$ cat config.mk
export PLATFORM = asap7
export DESIGN_NAME = mips_exec_ctrl
export DESIGN_NICKNAME = d
export VERILOG_FILES = /design/src/rtl/mips_exec_ctrl.sv
export SDC_FILE = /design/constraint.sdc
export NUM_CORES = 1
export LEC_CHECK = 0
export BUFFER_PORTS_ARGS = -buffer_cell BUFx2_ASAP7_75t_R
export CORE_ASPECT_RATIO = 0.8
export CORE_MARGIN = 1.2
export CORE_UTILIZATION = 35
export CORNER = TC
export DETAILED_ROUTE_END_ITERATION = 16
export PLACE_DENSITY_LB_ADDON = 0.25
export SYNTH_ARGS = -nofsm -noshare
export SYNTH_HDL_FRONTEND = slang
export SYNTH_SLANG_ARGS = --single-unit
$ cat constraint.sdc
# times in ps, capacitances in fF
create_clock -name clk -period 470 [get_ports clk]
set_input_delay 94 -clock clk [delete_from_list [all_inputs] [get_ports clk]]
set_output_delay 94 -clock clk [all_outputs]
set_load 3 [all_outputs]
$ cat src/rtl/mips_exec_ctrl.sv
// Run/step/halt sequencer for a five-stage MIPS pipeline: global advance enable, flush and cycle count.
// Optional cycle limit (max_cycles input, sticky timeout) is built when MIPS_EXEC_CYCLE_LIMIT_EN is defined.
module mips_exec_ctrl #(
    parameter int DRAIN_CYCLES = 4,
    parameter int CNT_W        = 32
) (
    input  logic             clk,
    input  logic             reset,
    input  logic             cmd_valid,
    input  logic [1:0]       cmd_op,
    output logic             cmd_ready,
    input  logic             halt_detect,
    output logic             pipe_en,
    output logic             pipe_flush,
    output logic             busy,
    output logic             done,
    output logic [CNT_W-1:0] cycle_count,
`ifdef MIPS_EXEC_CYCLE_LIMIT_EN
    input  logic [CNT_W-1:0] max_cycles,
`endif
    output logic             timeout,
    output logic [2:0]       dbg_state
);

    // Command handshake: a command is taken on a rising edge where cmd_valid && cmd_ready.
    localparam logic [1:0] OP_RUN   = 2'd0;
    localparam logic [1:0] OP_STEP  = 2'd1;
    localparam logic [1:0] OP_HALT  = 2'd2;
    localparam logic [1:0] OP_CLEAR = 2'd3;
    localparam logic [3:0] DRAIN_LOAD = 4'(DRAIN_CYCLES);

    typedef enum logic [2:0] {
        ST_IDLE  = 3'd0,
        ST_RUN   = 3'd1,
        ST_STEP  = 3'd2,
        ST_DRAIN = 3'd3,
        ST_DONE  = 3'd4
    } state_e;

    state_e             state_q, state_d;
    logic [3:0]         drain_cnt_q, drain_cnt_d;
    logic               pipe_en_q, pipe_en_d;
    logic               pipe_flush_q, pipe_flush_d;
    logic               cmd_ready_q, cmd_ready_d;
    logic [CNT_W-1:0]   cycle_count_q, cycle_count_d;
    logic               cmd_acc;
    logic               cnt_clr;
    logic               limit_hit;

`ifdef MIPS_EXEC_CYCLE_LIMIT_EN
    logic timeout_q, timeout_d;

    assign limit_hit = (max_cycles != '0) && pipe_en_q &&
                       (cycle_count_q == max_cycles - CNT_W'(1));
`else
    assign limit_hit = 1'b0;
`endif

    assign cmd_acc = cmd_valid && cmd_ready_q;

    always_comb begin
        state_d      = state_q;
        drain_cnt_d  = drain_cnt_q;
        pipe_flush_d = 1'b0;
        cnt_clr      = 1'b0;
        case (state_q)
            ST_IDLE: begin
                if (cmd_acc) begin
                    case (cmd_op)
                        OP_RUN:   state_d = ST_RUN;
                        OP_STEP:  state_d = ST_STEP;
                        OP_CLEAR: begin
                            pipe_flush_d = 1'b1;
                            cnt_clr      = 1'b1;
                        end
                        default: ;
                    endcase
                end
            end
            ST_RUN: begin
                // A halt instruction in ID outranks a host HALT so in-flight work still retires.
                if (halt_detect) begin
                    state_d     = ST_DRAIN;
                    drain_cnt_d = DRAIN_LOAD;
                end else if (limit_hit) begin
                    state_d = ST_IDLE;
                end else if (cmd_acc && (cmd_op == OP_HALT)) begin
                    state_d = ST_IDLE;
                end
            end
            ST_STEP: begin
                if (halt_detect) begin
                    state_d     = ST_DRAIN;
                    drain_cnt_d = DRAIN_LOAD;
                end else begin
                    state_d = ST_IDLE;
                end
            end
            ST_DRAIN: begin
                if (drain_cnt_q <= 4'd1) begin
                    state_d     = ST_DONE;
                    drain_cnt_d = 4'd0;
                end else begin
                    drain_cnt_d = drain_cnt_q - 4'd1;
                end
            end
            ST_DONE: begin
                if (cmd_acc && (cmd_op == OP_CLEAR)) begin
                    state_d      = ST_IDLE;
                    pipe_flush_d = 1'b1;
                    cnt_clr      = 1'b1;
                end
            end
            default: state_d = ST_IDLE;
        endcase

        // Outputs are registered from the next state so they line up with state_q.
        pipe_en_d   = (state_d == ST_RUN) || (state_d == ST_STEP) || (state_d == ST_DRAIN);
        cmd_ready_d = (state_d == ST_IDLE) || (state_d == ST_RUN) || (state_d == ST_DONE);

        cycle_count_d = cycle_count_q;
        if (cnt_clr) begin
            cycle_count_d = '0;
        end else if (pipe_en_q && (cycle_count_q != {CNT_W{1'b1}})) begin
            cycle_count_d = cycle_count_q + CNT_W'(1);
        end
    end

`ifdef MIPS_EXEC_CYCLE_LIMIT_EN
    always_comb begin
        timeout_d = timeout_q;
        if (cnt_clr) begin
            timeout_d = 1'b0;
        end else if ((state_q == ST_RUN) && !halt_detect && limit_hit) begin
            timeout_d = 1'b1;
        end
    end

    always_ff @(posedge clk) begin
        if (!reset) timeout_q <= 1'b0;
        else        timeout_q <= timeout_d;
    end

    assign timeout = timeout_q;
`else
    assign timeout = 1'b0;
`endif

    always_ff @(posedge clk) begin
        if (!reset) begin
            state_q       <= ST_IDLE;
            drain_cnt_q   <= 4'd0;
            pipe_en_q     <= 1'b0;
            pipe_flush_q  <= 1'b1;
            cmd_ready_q   <= 1'b0;
            cycle_count_q <= '0;
        end else begin
            state_q       <= state_d;
            drain_cnt_q   <= drain_cnt_d;
            pipe_en_q     <= pipe_en_d;
            pipe_flush_q  <= pipe_flush_d;
            cmd_ready_q   <= cmd_ready_d;
            cycle_count_q <= cycle_count_d;
        end
    end

    assign cmd_ready   = cmd_ready_q;
    assign pipe_en     = pipe_en_q;
    assign pipe_flush  = pipe_flush_q;
    assign busy        = (state_q == ST_RUN) || (state_q == ST_STEP) || (state_q == ST_DRAIN);
    assign done        = (state_q == ST_DONE);
    assign cycle_count = cycle_count_q;
    assign dbg_state   = state_q;

endmodule
==> summary.md, run 1 <==
| Metric | Value |
|---|---|
| DRT Pass-1 Iters | 4 |
| Worst skew pair latency | 54 ps |
| Max Cap Viol | 0 |
| Syn. warnings | 1 |
| Crit path max fanout | 20 |
| IO Pins | 47 |
| Async set or reset register ratio after synthesis | 0 |
| CP peak stage delay | 88 ps |
| Pwr/cell area | 5440 mW/mm^2 |
| Worst R2R Setup Slack | 102 ps |
| DR WL/cell | 1.62 um |
| Setup crit end kind | register |
| Hold bufs inserted after CTS | 0 |
| Post-synthesis cell count | 257 |
| # clock sinks | 42 |
| Fin nets | 303 |
| Worst Setup Start Kind | register |
| Critical path buffer and inverter count | 0 |
| Row count | 30 |
| Synth cell types | 24 |
| Yosys top cell area share | 0.398 |
| Non-Filler Instances | 358 |
| Clk_skew | 5.39 ps |
| Largest net degree at the start of global routing | 33 |
| Drt drc | 0 |
| Root buf cell | BUFx2 |
| CP cell instances | OR4x1, NOR3x1, AND4x1, OR4x1, OR4x1, AND3x1 |
| Critical path type | reg2reg |
| Final hold slack | 55.2 ps |
| CTS tree | built |
| CTS-repair resized insts | 0 |
| Yosys top cell by area | DFFHQNx1 |
| Post-DP HPWL | 441 um |
| DR vias/cell | 6.29 |
| Syn Std Cell Area | 30.7 um^2 |
| Period utilisation layout | 0.783 |
| Post-CTS setup buffers | 0 |
| Worst path most repeated cell | OR4x1 |
| RD Place Congestion | 0.546 |
| Lkg Pwr | 0.0324 uW |
| Die Span Y | 10.8 um |
| Port bufs | 45 |
| Routed Antenna Nets | 0 |
| Die W | 12.9 um |
| # setup viols final | 0 |
| Synthesis-stage register bit count | 42 |
| Register area share after synthesis | 0.398 |
| Vias in the first global route | 2060 |
| Final Critical Period | 368 ps |
| VDD IR-drop max | 1920 uV |
| Synth area leaders | DFFHQNx1, INVx1, OR4x1 |
| Initial Utilization | 0.364 |
| Pwr Total | 194 uW |
| Most frequent cell after synthesis | INVx1 |
| Syn_nets | 263 |
| H-Tree Depth | 2 |
| Hold crit path type | reg2reg |
| Final WL | 580 um |
| Die area | 139 um^2 |
| Number of DRC markers in iteration 0 | 81 |
| Number of diodes | 0 |
| Synth cell count leaders | INVx1, DFFHQNx1, AND3x1, NAND2x1, OR3x1 |
| Max Buffers Root-to-Sink | 2 |
| Cell family with most CP delay | simple AND/OR/NAND/NOR gates |
| WP data required | 511 ps |
| Area delta synth->final | 16.0% |
| Status | finished, final reports clean |
| GRT Overall Usage | 0.0516 |
| Grt ovf | 0 |
| Dpl cells | 350 |
| Clock-pin transition on the worst setup and hold timing paths | 38 ps |
| First-pass GRT wire length | 938 um |
| Final core utilization | 0.422 |
| DR vias | 2253 |
| Final slew viol count | 0 |
| Final Hold Vio Count | 0 |
| Top_reg_cell synth | DFFHQNx1 |
| # fillers | 447 |
| Share of layout cells above drive strength 1 | 0.275 |
| Setup TNS | 0 ps |
| Core Box Area | 84.4 um^2 |
| Worst Path Arrival | 409 ps |
| Actual slew at the worst max-slew pin | 135 ps |
| Mean post-synth cell area | 0.120 um^2 |
| Slowest-stage cell, CP | AND4x1 |
| Worst slew margin | 0.579 |
| FMAX | 2720 MHz |
| RSZ-0062 raised after global routing | false |
| Num CTS Buffers | 5 |
-- metrics by stage --
| stage | instance area (um^2) | setup slack, ps |
|---|---|---|
| after floorplan | 30.7 | 132 |
| after global placement | 34.9 | 115 |
| after detailed placement | 34.9 | 110 |
| after CTS | 35.7 | 104 |
| after global routing | 35.7 | 88.8 |
| final | 35.7 | 102 |
-- kinds of logic after synthesis --
family,after synthesis,share of synthesized area
buffers and inverters,59,0.0953
flip-flops,42,0.398
XOR/XNOR,4,0.0213
AO/OA/AOI/OAI,35,0.132
AND/OR/NAND/NOR,116,0.351
other,1,0.00142
-- sequential cells by signal, indices dropped and copies added (netlist names) --
signal	flops
cmd_ready	1
cycle_count	32
pipe_en	1
drain_cnt_q	4
dbg_state	3
pipe_flush	1
-- worst paths after layout --
path                                      start              end  cells past startpoint
worst max-delay path             cycle_count[0]  cycle_count[15]                      6
worst min-delay path            cycle_count[16]  cycle_count[16]                      1
worst max register to register   cycle_count[0]  cycle_count[15]                      6
worst min register to register  cycle_count[16]  cycle_count[16]                      1
-- cell type report --
type,count,area [um^2],share of cell area
Sequential cell,42,12.2,0.343
Clock buffer,8,0.758,0.0213
Multi-Input combinational cell,155,15.5,0.435
Inverter,47,2.06,0.0576
Timing Repair Buffer,45,3.28,0.0920
Tap cell,60,1.75,0.0491
Tie cell,1,0.0437,0.00123
-- placed cells by master, fill, tap and decap left out --
cell type  count
XNOR2x1        1
OA211x2       10
OR4x1         20
OR5x1          7
OR3x1         22
XNOR2x2        3
AO32x1         1
AND3x1        23
AND4x1         1
OR2x2          6
OAI21x1       12
AND2x2         7
AOI211x1       1
INVx1         47
BUFx2         51
BUFx4f         1
OAI22x1        1
NAND2x1       23
BUFx10         1
DFFHQNx1      42
AO21x1         2
AOI21x1        5
NOR2x1         5
TIELOx1        1
OA21x2         3
NOR3x1         2
-- report_power, final --
part | switching [uW] | internal (uW) | total [uW]
clock network | 33.4 | 25.7 | 59.1
registers | 4.92 | 109 | 114
logic | 12.2 | 9.08 | 21.3
total | 50.6 | 143 | 194
-- routing by layer --
metal  track usage  up-vias  part of all wire  routed length [um]
M1               -      946                 -                   -
M2           0.124     1179              0.46                 268
M3          0.0879      102              0.41                 239
M4          0.0215       26             0.081                  47
M5          0.0190        0             0.043                  25
M6               0        0                 0                   0
M7               0        -                 0                   0
No activity file was read; power rests on OpenSTA's default activity.
==> run 2: changes to the inputs <==
Settings changed: ABC_AREA set to 1.
Clock period 470 ps to 340 ps, I/O delays scaled along.
==> summary.md, run 2 <==
| Metric | Value |
|---|---|
| Syn. warnings | 1 (unchanged) |
| Num CTS Buffers | 5 (unchanged) |
| Mean post-synth cell area | 0.114 um^2 (-4.9%) |
| Routed Antenna Nets | 0 (unchanged) |
| Clock-pin transition on the worst setup and hold timing paths | 27 ps (-11 ps) |
| Die W | 14.5 um (+13%) |
| Critical path type | reg2reg |
| Dpl cells | 485 (+39%) |
| Port bufs | 45 (unchanged) |
| Final slew viol count | 0 (unchanged) |
| Final Hold Vio Count | 0 (unchanged) |
| Worst R2R Setup Slack | 16 ps (-86 ps) |
| # fillers | 637 (+43%) |
| Async set or reset register ratio after synthesis | 0 (unchanged) |
| Post-CTS setup buffers | 0 (unchanged) |
| DR WL/cell | 1.65 um (+1.8%) |
| Pwr Total | 337 uW (+74%) |
| Final Critical Period | 324 ps (-44.3 ps) |
| Grt ovf | 0 (unchanged) |
| DRT Pass-1 Iters | 2 (-2) |
| Yosys top cell area share | 0.297 (-0.102) |
| GRT Overall Usage | 0.0584 (+0.00685) |
| Actual slew at the worst max-slew pin | 82.7 ps (-52.2 ps) |
| Clk_skew | 4.06 ps (-1.33 ps) |
| Commonest non-fill, non-tap cell in the layout | INVx1 |
| Synthesis-stage register bit count | 42 (unchanged) |
| Number of diodes | 0 (unchanged) |
| Worst Reg2Reg Path Length in Cells | 9 (+3) |
| Most frequent cell after synthesis | INVx1 |
| FMAX | 3090 MHz (+14%) |
| Worst Path Arrival | 376 ps (-32 ps) |
| Worst skew pair latency | 58 ps (+4 ps) |
| Hold Path Origin | reset |
| Hold Path Depth | 2 (+1) |
| Pwr/cell area | 6950 mW/mm^2 (+28%) |
| Reg2reg start | cycle_count[21] |
| Worst Hold End | dbg_state[2] |
| Syn Std Cell Area | 41.3 um^2 (+34%) |
| Setup TNS | 0 ps (unchanged) |
| Fin nets | 428 (+41%) |
| Core Box Area | 114 um^2 (+35%) |
| IO Pins | 47 (unchanged) |
| # setup viols final | 0 (unchanged) |
| Commonest non-fill, non-tap cells in the layout | INVx1, NAND2x1, NOR2x1 |
| DR vias/cell | 5.95 (-5.4%) |
| CTS-repair resized insts | 0 (unchanged) |
| Non-Filler Instances | 493 (+38%) |
| Post-DP HPWL | 669 um (+52%) |
| Syn_nets | 369 (+40%) |
| R2R Path End | cycle_count[28] |
| Final core utilization | 0.424 (+0.00165) |
| CTS tree | built |
| Worst Setup Start Kind | register |
| Yosys top cell by area | DFFHQNx1 |
| Drt drc | 0 (unchanged) |
| Status | finished, final reports clean |
| Share of layout cells above drive strength 1 | 0.260 (-0.0151) |
| Area delta synth->final | 17.4% |
| Seq. cell area | 12.2 um^2 (unchanged) |
| Die area | 176 um^2 (+27%) |
| Max Buffers Root-to-Sink | 2 (unchanged) |
| RSZ-0062 raised after global routing | false |
| Period utilisation layout | 0.952 (+0.169) |
| Lkg Pwr | 0.0427 uW (+32%) |
| H-Tree Depth | 2 (unchanged) |
| Largest net degree at the start of global routing | 15 (-55%) |
| Post-synthesis cell count | 363 (+41%) |
| Synth area leaders | DFFHQNx1, NAND2x1, NOR2x1 |
| Initial Utilization | 0.361 (-0.00290) |
| Die Span Y | 12.1 um (+12%) |
| WP data required | 393 ps (-118 ps) |
| # clock sinks | 42 (unchanged) |
| Area of the multi-input gates | 25.4 um^2 (+64%) |
| Hold crit path type | in2reg |
| Worst slew margin | 0.742 (+0.163) |
| Synth cell types | 27 (+13%) |
| RD Place Congestion | 0.542 (-0.75%) |
| Synth cell count leaders | INVx1, NAND2x1, NOR2x1 |
| Row count | 35 (+17%) |
| Max Cap Viol | 0 (unchanged) |
| Max reg flops | 32 (unchanged) |
| Setup crit end kind | register |
| DR vias | 2935 (+30%) |
| VDD IR-drop max | 2960 uV (+54%) |
| Final WL | 813 um (+40%) |
| Hold bufs inserted after CTS | 0 (unchanged) |
| First-pass GRT wire length | 1.34 mm (+43%) |
| Crit path max fanout | 13 (-35%) |
| Register area share after synthesis | 0.297 (-0.102) |
| Vias in the first global route | 2847 (+38%) |
| Root buf cell | BUFx4 |
| Final hold slack | 36.0 ps (-19.2 ps) |
| Top_reg_cell synth | DFFHQNx1 |
| Number of DRC markers in iteration 0 | 36 (-56%) |
## run 2: changes by cell type after synthesis, sizes merged, moves of 6 or more
| cell | before | now |
|---|---|---|
| AND2 | 7 | 17 |
| AND3 | 23 | 15 |
| AOI21 | 5 | 30 |
| INV | 47 | 65 |
| NAND2 | 23 | 61 |
| NAND3 | 0 | 9 |
| NOR2 | 5 | 61 |
| NOR3 | 2 | 8 |
| OA211 | 10 | 1 |
| OR2 | 6 | 0 |
| OR3 | 22 | 6 |
| OR4 | 20 | 0 |
| OR5 | 7 | 0 |
| XOR2 | 0 | 7 |
## run 2: per-layer routing
layer  GRT usage  routed length (um)
M7             0                   0
M6             0                   0
M5        0.0154                  29
M4        0.0187                  44
M3         0.108                 361
M2         0.143                 378
## run 2: worst max-delay path by stage
stage | start | endpoint | slack [ps]
floorplan | cycle_count[0] | cycle_count[23] | 20
global placement | cycle_count[21] | cycle_count[23] | 21
detailed placement | cycle_count[21] | cycle_count[23] | 19
CTS | cycle_count[21] | cycle_count[13] | 16
global route | cycle_count[21] | cycle_count[13] | 1
finish | cycle_count[21] | cycle_count[28] | 16
## run 2: power by group
| part | switching [uW] | internal, uW | leakage [uW] |
|---|---|---|---|
| clock network | 51.1 | 73.5 | 0.00176 |
| registers | 5.51 | 152 | 0.00923 |
| logic | 35.1 | 19.8 | 0.0317 |
| total | 91.7 | 245 | 0.0427 |
## run 2: cells by family (layout without fill, tap and decap cells)
logic type                count (synthesis)  after routing  synth area share
and+or+nand+nor                         181            181             0.425
buffers and inverters                    73            133            0.0872
AOI/OAI and AO/OA                        58             58             0.159
DFF                                      42             42             0.297
xor gates and xnor gates                  8              8            0.0311
other                                     1              1           0.00106
## run 2: worst max-delay path, cell delays in order (launching register included)
cell and delay, ps:
DFFHQNx1 68, NOR2x1 30, AND2x2 36, AND2x2 24, NAND2x1 18, NOR2x2 19
NOR2x2 32, INVx2 48, NAND2x1 26, AOI21x1 14
## run 2: per-stage QoR
step | setup slack, ps | area (um^2)
global route | 1.48 | 48.5
floorplan | 20.3 | 41.3
detailed placement | 19.4 | 47.2
global placement | 21.2 | 47.2
finish | 16.2 | 48.5
CTS | 15.7 | 48.5
## run 2: final cells by class
| type | count | area share |
|---|---|---|
| clock buffers | 8 | 0.0262 |
| tie cells | 1 | 0.000902 |
| repair buffers | 60 | 0.0947 |
| inverters | 65 | 0.0592 |
| well taps | 70 | 0.0421 |
| flip-flops and latches | 42 | 0.253 |
| multi-input cells | 247 | 0.524 |
==> run 3: changes to the inputs <==
Settings changed: PLACE_DENSITY_LB_ADDON 0.25 to 0.15.
==> summary.md, run 3 (synthesized netlist as in run 2, its figures left out) <==
| Metric | Value |
|---|---|
| Status | finished, final reports clean |
| Worst Setup Start Kind | register |
| Worst skew pair latency | 59 ps (about the same) |
| Hold Path Origin | reset |
| IO Pins | 47 (unchanged) |
| Commonest non-fill, non-tap cell in the layout | INVx1 |
| DR vias | 2890 (-1.5%) |
| # clock sinks | 42 (unchanged) |
| DR WL/cell | 1.70 um (+2.9%) |
| CTS-repair resized insts | 0 (unchanged) |
| Fin area | 48.0 um^2 (-0.93%) |
| CP peak stage delay | 68 ps (about the same) |
| Worst Reg2Reg Path Length in Cells | 9 (unchanged) |
| Dpl cell area | 47.2 um^2 (about the same) |
| Initial Utilization | 0.361 (unchanged) |
| Pwr/cell area | 6230 mW/mm^2 (-10%) |
| Worst Hold End | cmd_ready |
| Setup crit end kind | register |
| Lkg Pwr | 0.0421 uW (-1.4%) |
| # setup viols final | 0 (unchanged) |
| # fillers | 651 (+2.2%) |
| Hold bufs inserted after CTS | 0 (unchanged) |
| R2R Path End | cycle_count[25] |
| Die W | 14.5 um (unchanged) |
| Area of the multi-input gates | 25.4 um^2 (unchanged) |
| Actual slew at the worst max-slew pin | 82.5 ps (-0.163 ps) |
| CP cell instances | INVx1, NAND3x1, NOR2x1, NAND2x1, NOR2x2, NOR2x2, INVx3, NAND2x1, AOI21x1 |
| Grt ovf | 0 (unchanged) |
| Max Buffers Root-to-Sink | 2 (unchanged) |
| Worst Path Arrival | 367 ps (-9 ps) |
| Critical path buffer and inverter count | 2 (+1) |
| Post-DP HPWL | 670 um (about the same) |
| Max Cap Viol | 0 (unchanged) |
| Area delta synth->final | 16.3% |
| Number of diodes | 0 (unchanged) |
| Clock-pin transition on the worst setup and hold timing paths | 28 ps (about the same) |
| Critical path type | reg2reg |
| Period utilisation layout | 0.924 (-0.0286) |
| Max reg flops | 32 (unchanged) |
| Root buf cell | BUFx4 |
| Vias in the first global route | 2801 (-1.6%) |
| DRT Pass-1 Iters | 2 (unchanged) |
| Final Critical Period | 314 ps (-9.74 ps) |
| Hold crit path type | in2reg |
| Slowest-stage cell, CP | DFFHQNx1 |
| Row count | 35 (unchanged) |
| CTS tree | built |
| Final WL | 835 um (+2.7%) |
| Routed Antenna Nets | 0 (unchanged) |
| H-Tree Depth | 2 (unchanged) |
| Core Box Area | 114 um^2 (unchanged) |
| Clk_skew | 4.90 ps (+0.838 ps) |
| VDD IR-drop max | 1320 uV (-55%) |
| Reg2reg start | cycle_count[24] |
| Crit path max fanout | 13 (unchanged) |
| Share of layout cells above drive strength 1 | 0.258 (-0.00175) |
| First-pass GRT wire length | 1.35 mm (+0.37%) |
| GRT Overall Usage | 0.0596 (+0.00112) |
| Seq. cell area | 12.2 um^2 (unchanged) |
| Die Span Y | 12.1 um (unchanged) |
| Port bufs | 45 (unchanged) |
| DR vias/cell | 5.87 (-1.3%) |
| Fin nets | 427 (-0.23%) |
| Final slew viol count | 0 (unchanged) |
| Num CTS Buffers | 5 (unchanged) |
| Hold Path Depth | 2 (unchanged) |
| Post-CTS setup buffers | 0 (unchanged) |
| Largest net degree at the start of global routing | 21 (+6) |
| Commonest non-fill, non-tap cells in the layout | INVx1, NAND2x1, NOR2x1 |
| Final Hold Vio Count | 0 (unchanged) |
| WP data required | 393 ps (about the same) |
| Setup TNS | 0 ps (unchanged) |
| Die area | 176 um^2 (unchanged) |
| RSZ-0062 raised after global routing | false |
| Drt drc | 0 (unchanged) |
| Number of DRC markers in iteration 0 | 12 (-67%) |
| RD Place Congestion | 0.537 (-0.90%) |
| FMAX | 3180 MHz (+3.1%) |
| Worst R2R Setup Slack | 26 ps (+10 ps) |
| Cell family with most CP delay | simple AND/OR/NAND/NOR gates |
| Worst slew margin | 0.742 (about the same) |
==> run 3: changes by cell type in the layout (fill, tap and decap cells not counted) <==
cell,previous run,this run
BUFx3,15,12
BUFx24,1,0
INVx3,0,3
BUFx6f,0,2
INVx2,2,1
BUFx10,1,0
==> run 3: final cells by class <==
cell class	instances	share of cell area
timing repair buffer	59	0.0962
clock inverter	2	0.00304
sequential	42	0.255
inverter	65	0.0601
multi-input combinational	247	0.529
tie	1	0.000911
tap	70	0.0425
clock buffer	6	0.0131
==> run 3: worst max path at each step <==
stage,cells after the start,startpoint,slack [ps],to
6_report,9,cycle_count[24],26,cycle_count[25]
4_1_cts,9,cycle_count[24],11,cycle_count[25]
5_1_grt,9,cycle_count[24],7,cycle_count[25]
2_1_floorplan,9,cycle_count[0],20,cycle_count[23]
3_3_place_gp,9,cycle_count[24],20,cycle_count[28]
3_5_place_dp,9,cycle_count[24],17,cycle_count[25]
==> run 3: worst register-to-register path, stage by stage, from the launching register on <==
cell	delay [ps]
DFFHQNx1	68
INVx1	33
NAND3x1	30
NOR2x1	19
NAND2x1	19
NOR2x2	23
NOR2x2	38
INVx3	41
NAND2x1	26
AOI21x1	13
==> run 3: per-stage QoR <==
step / total power [uW] / setup WS [ps] / hold WS, ps / util / instances
final: 299 / 25.9 / 34.4 / 0.420 / 492
after global routing: 310 / 7.18 / 33.1 / 0.420 / 492
after CTS: 302 / 11.1 / 34.7 / 0.420 / 492
after detailed placement: 220 / 16.9 / 54.3 / 0.413 / 484
after global placement: 220 / 20.2 / 54.1 / 0.413 / 484
after floorplan: 209 / 20.3 / 52.1 / - / 363
==> run 3: per-layer routing <==
metal,global-route usage,vias to the layer above,routed length [um]
M7,0,-,0
M6,0,0,0
M5,0.0152,0,27
M4,0.0229,28,51
M3,0.104,98,353
M2,0.149,1528,402
M1,-,1236,-
==> run 3: report_power, final <==
group | switching, uW | total, uW | internal, uW | leakage [uW]
Clock | 52.1 | 86.7 | 34.5 | 0.000887
Combinational | 35.3 | 55.4 | 20.1 | 0.0320
Sequential | 5.58 | 157 | 152 | 0.00923
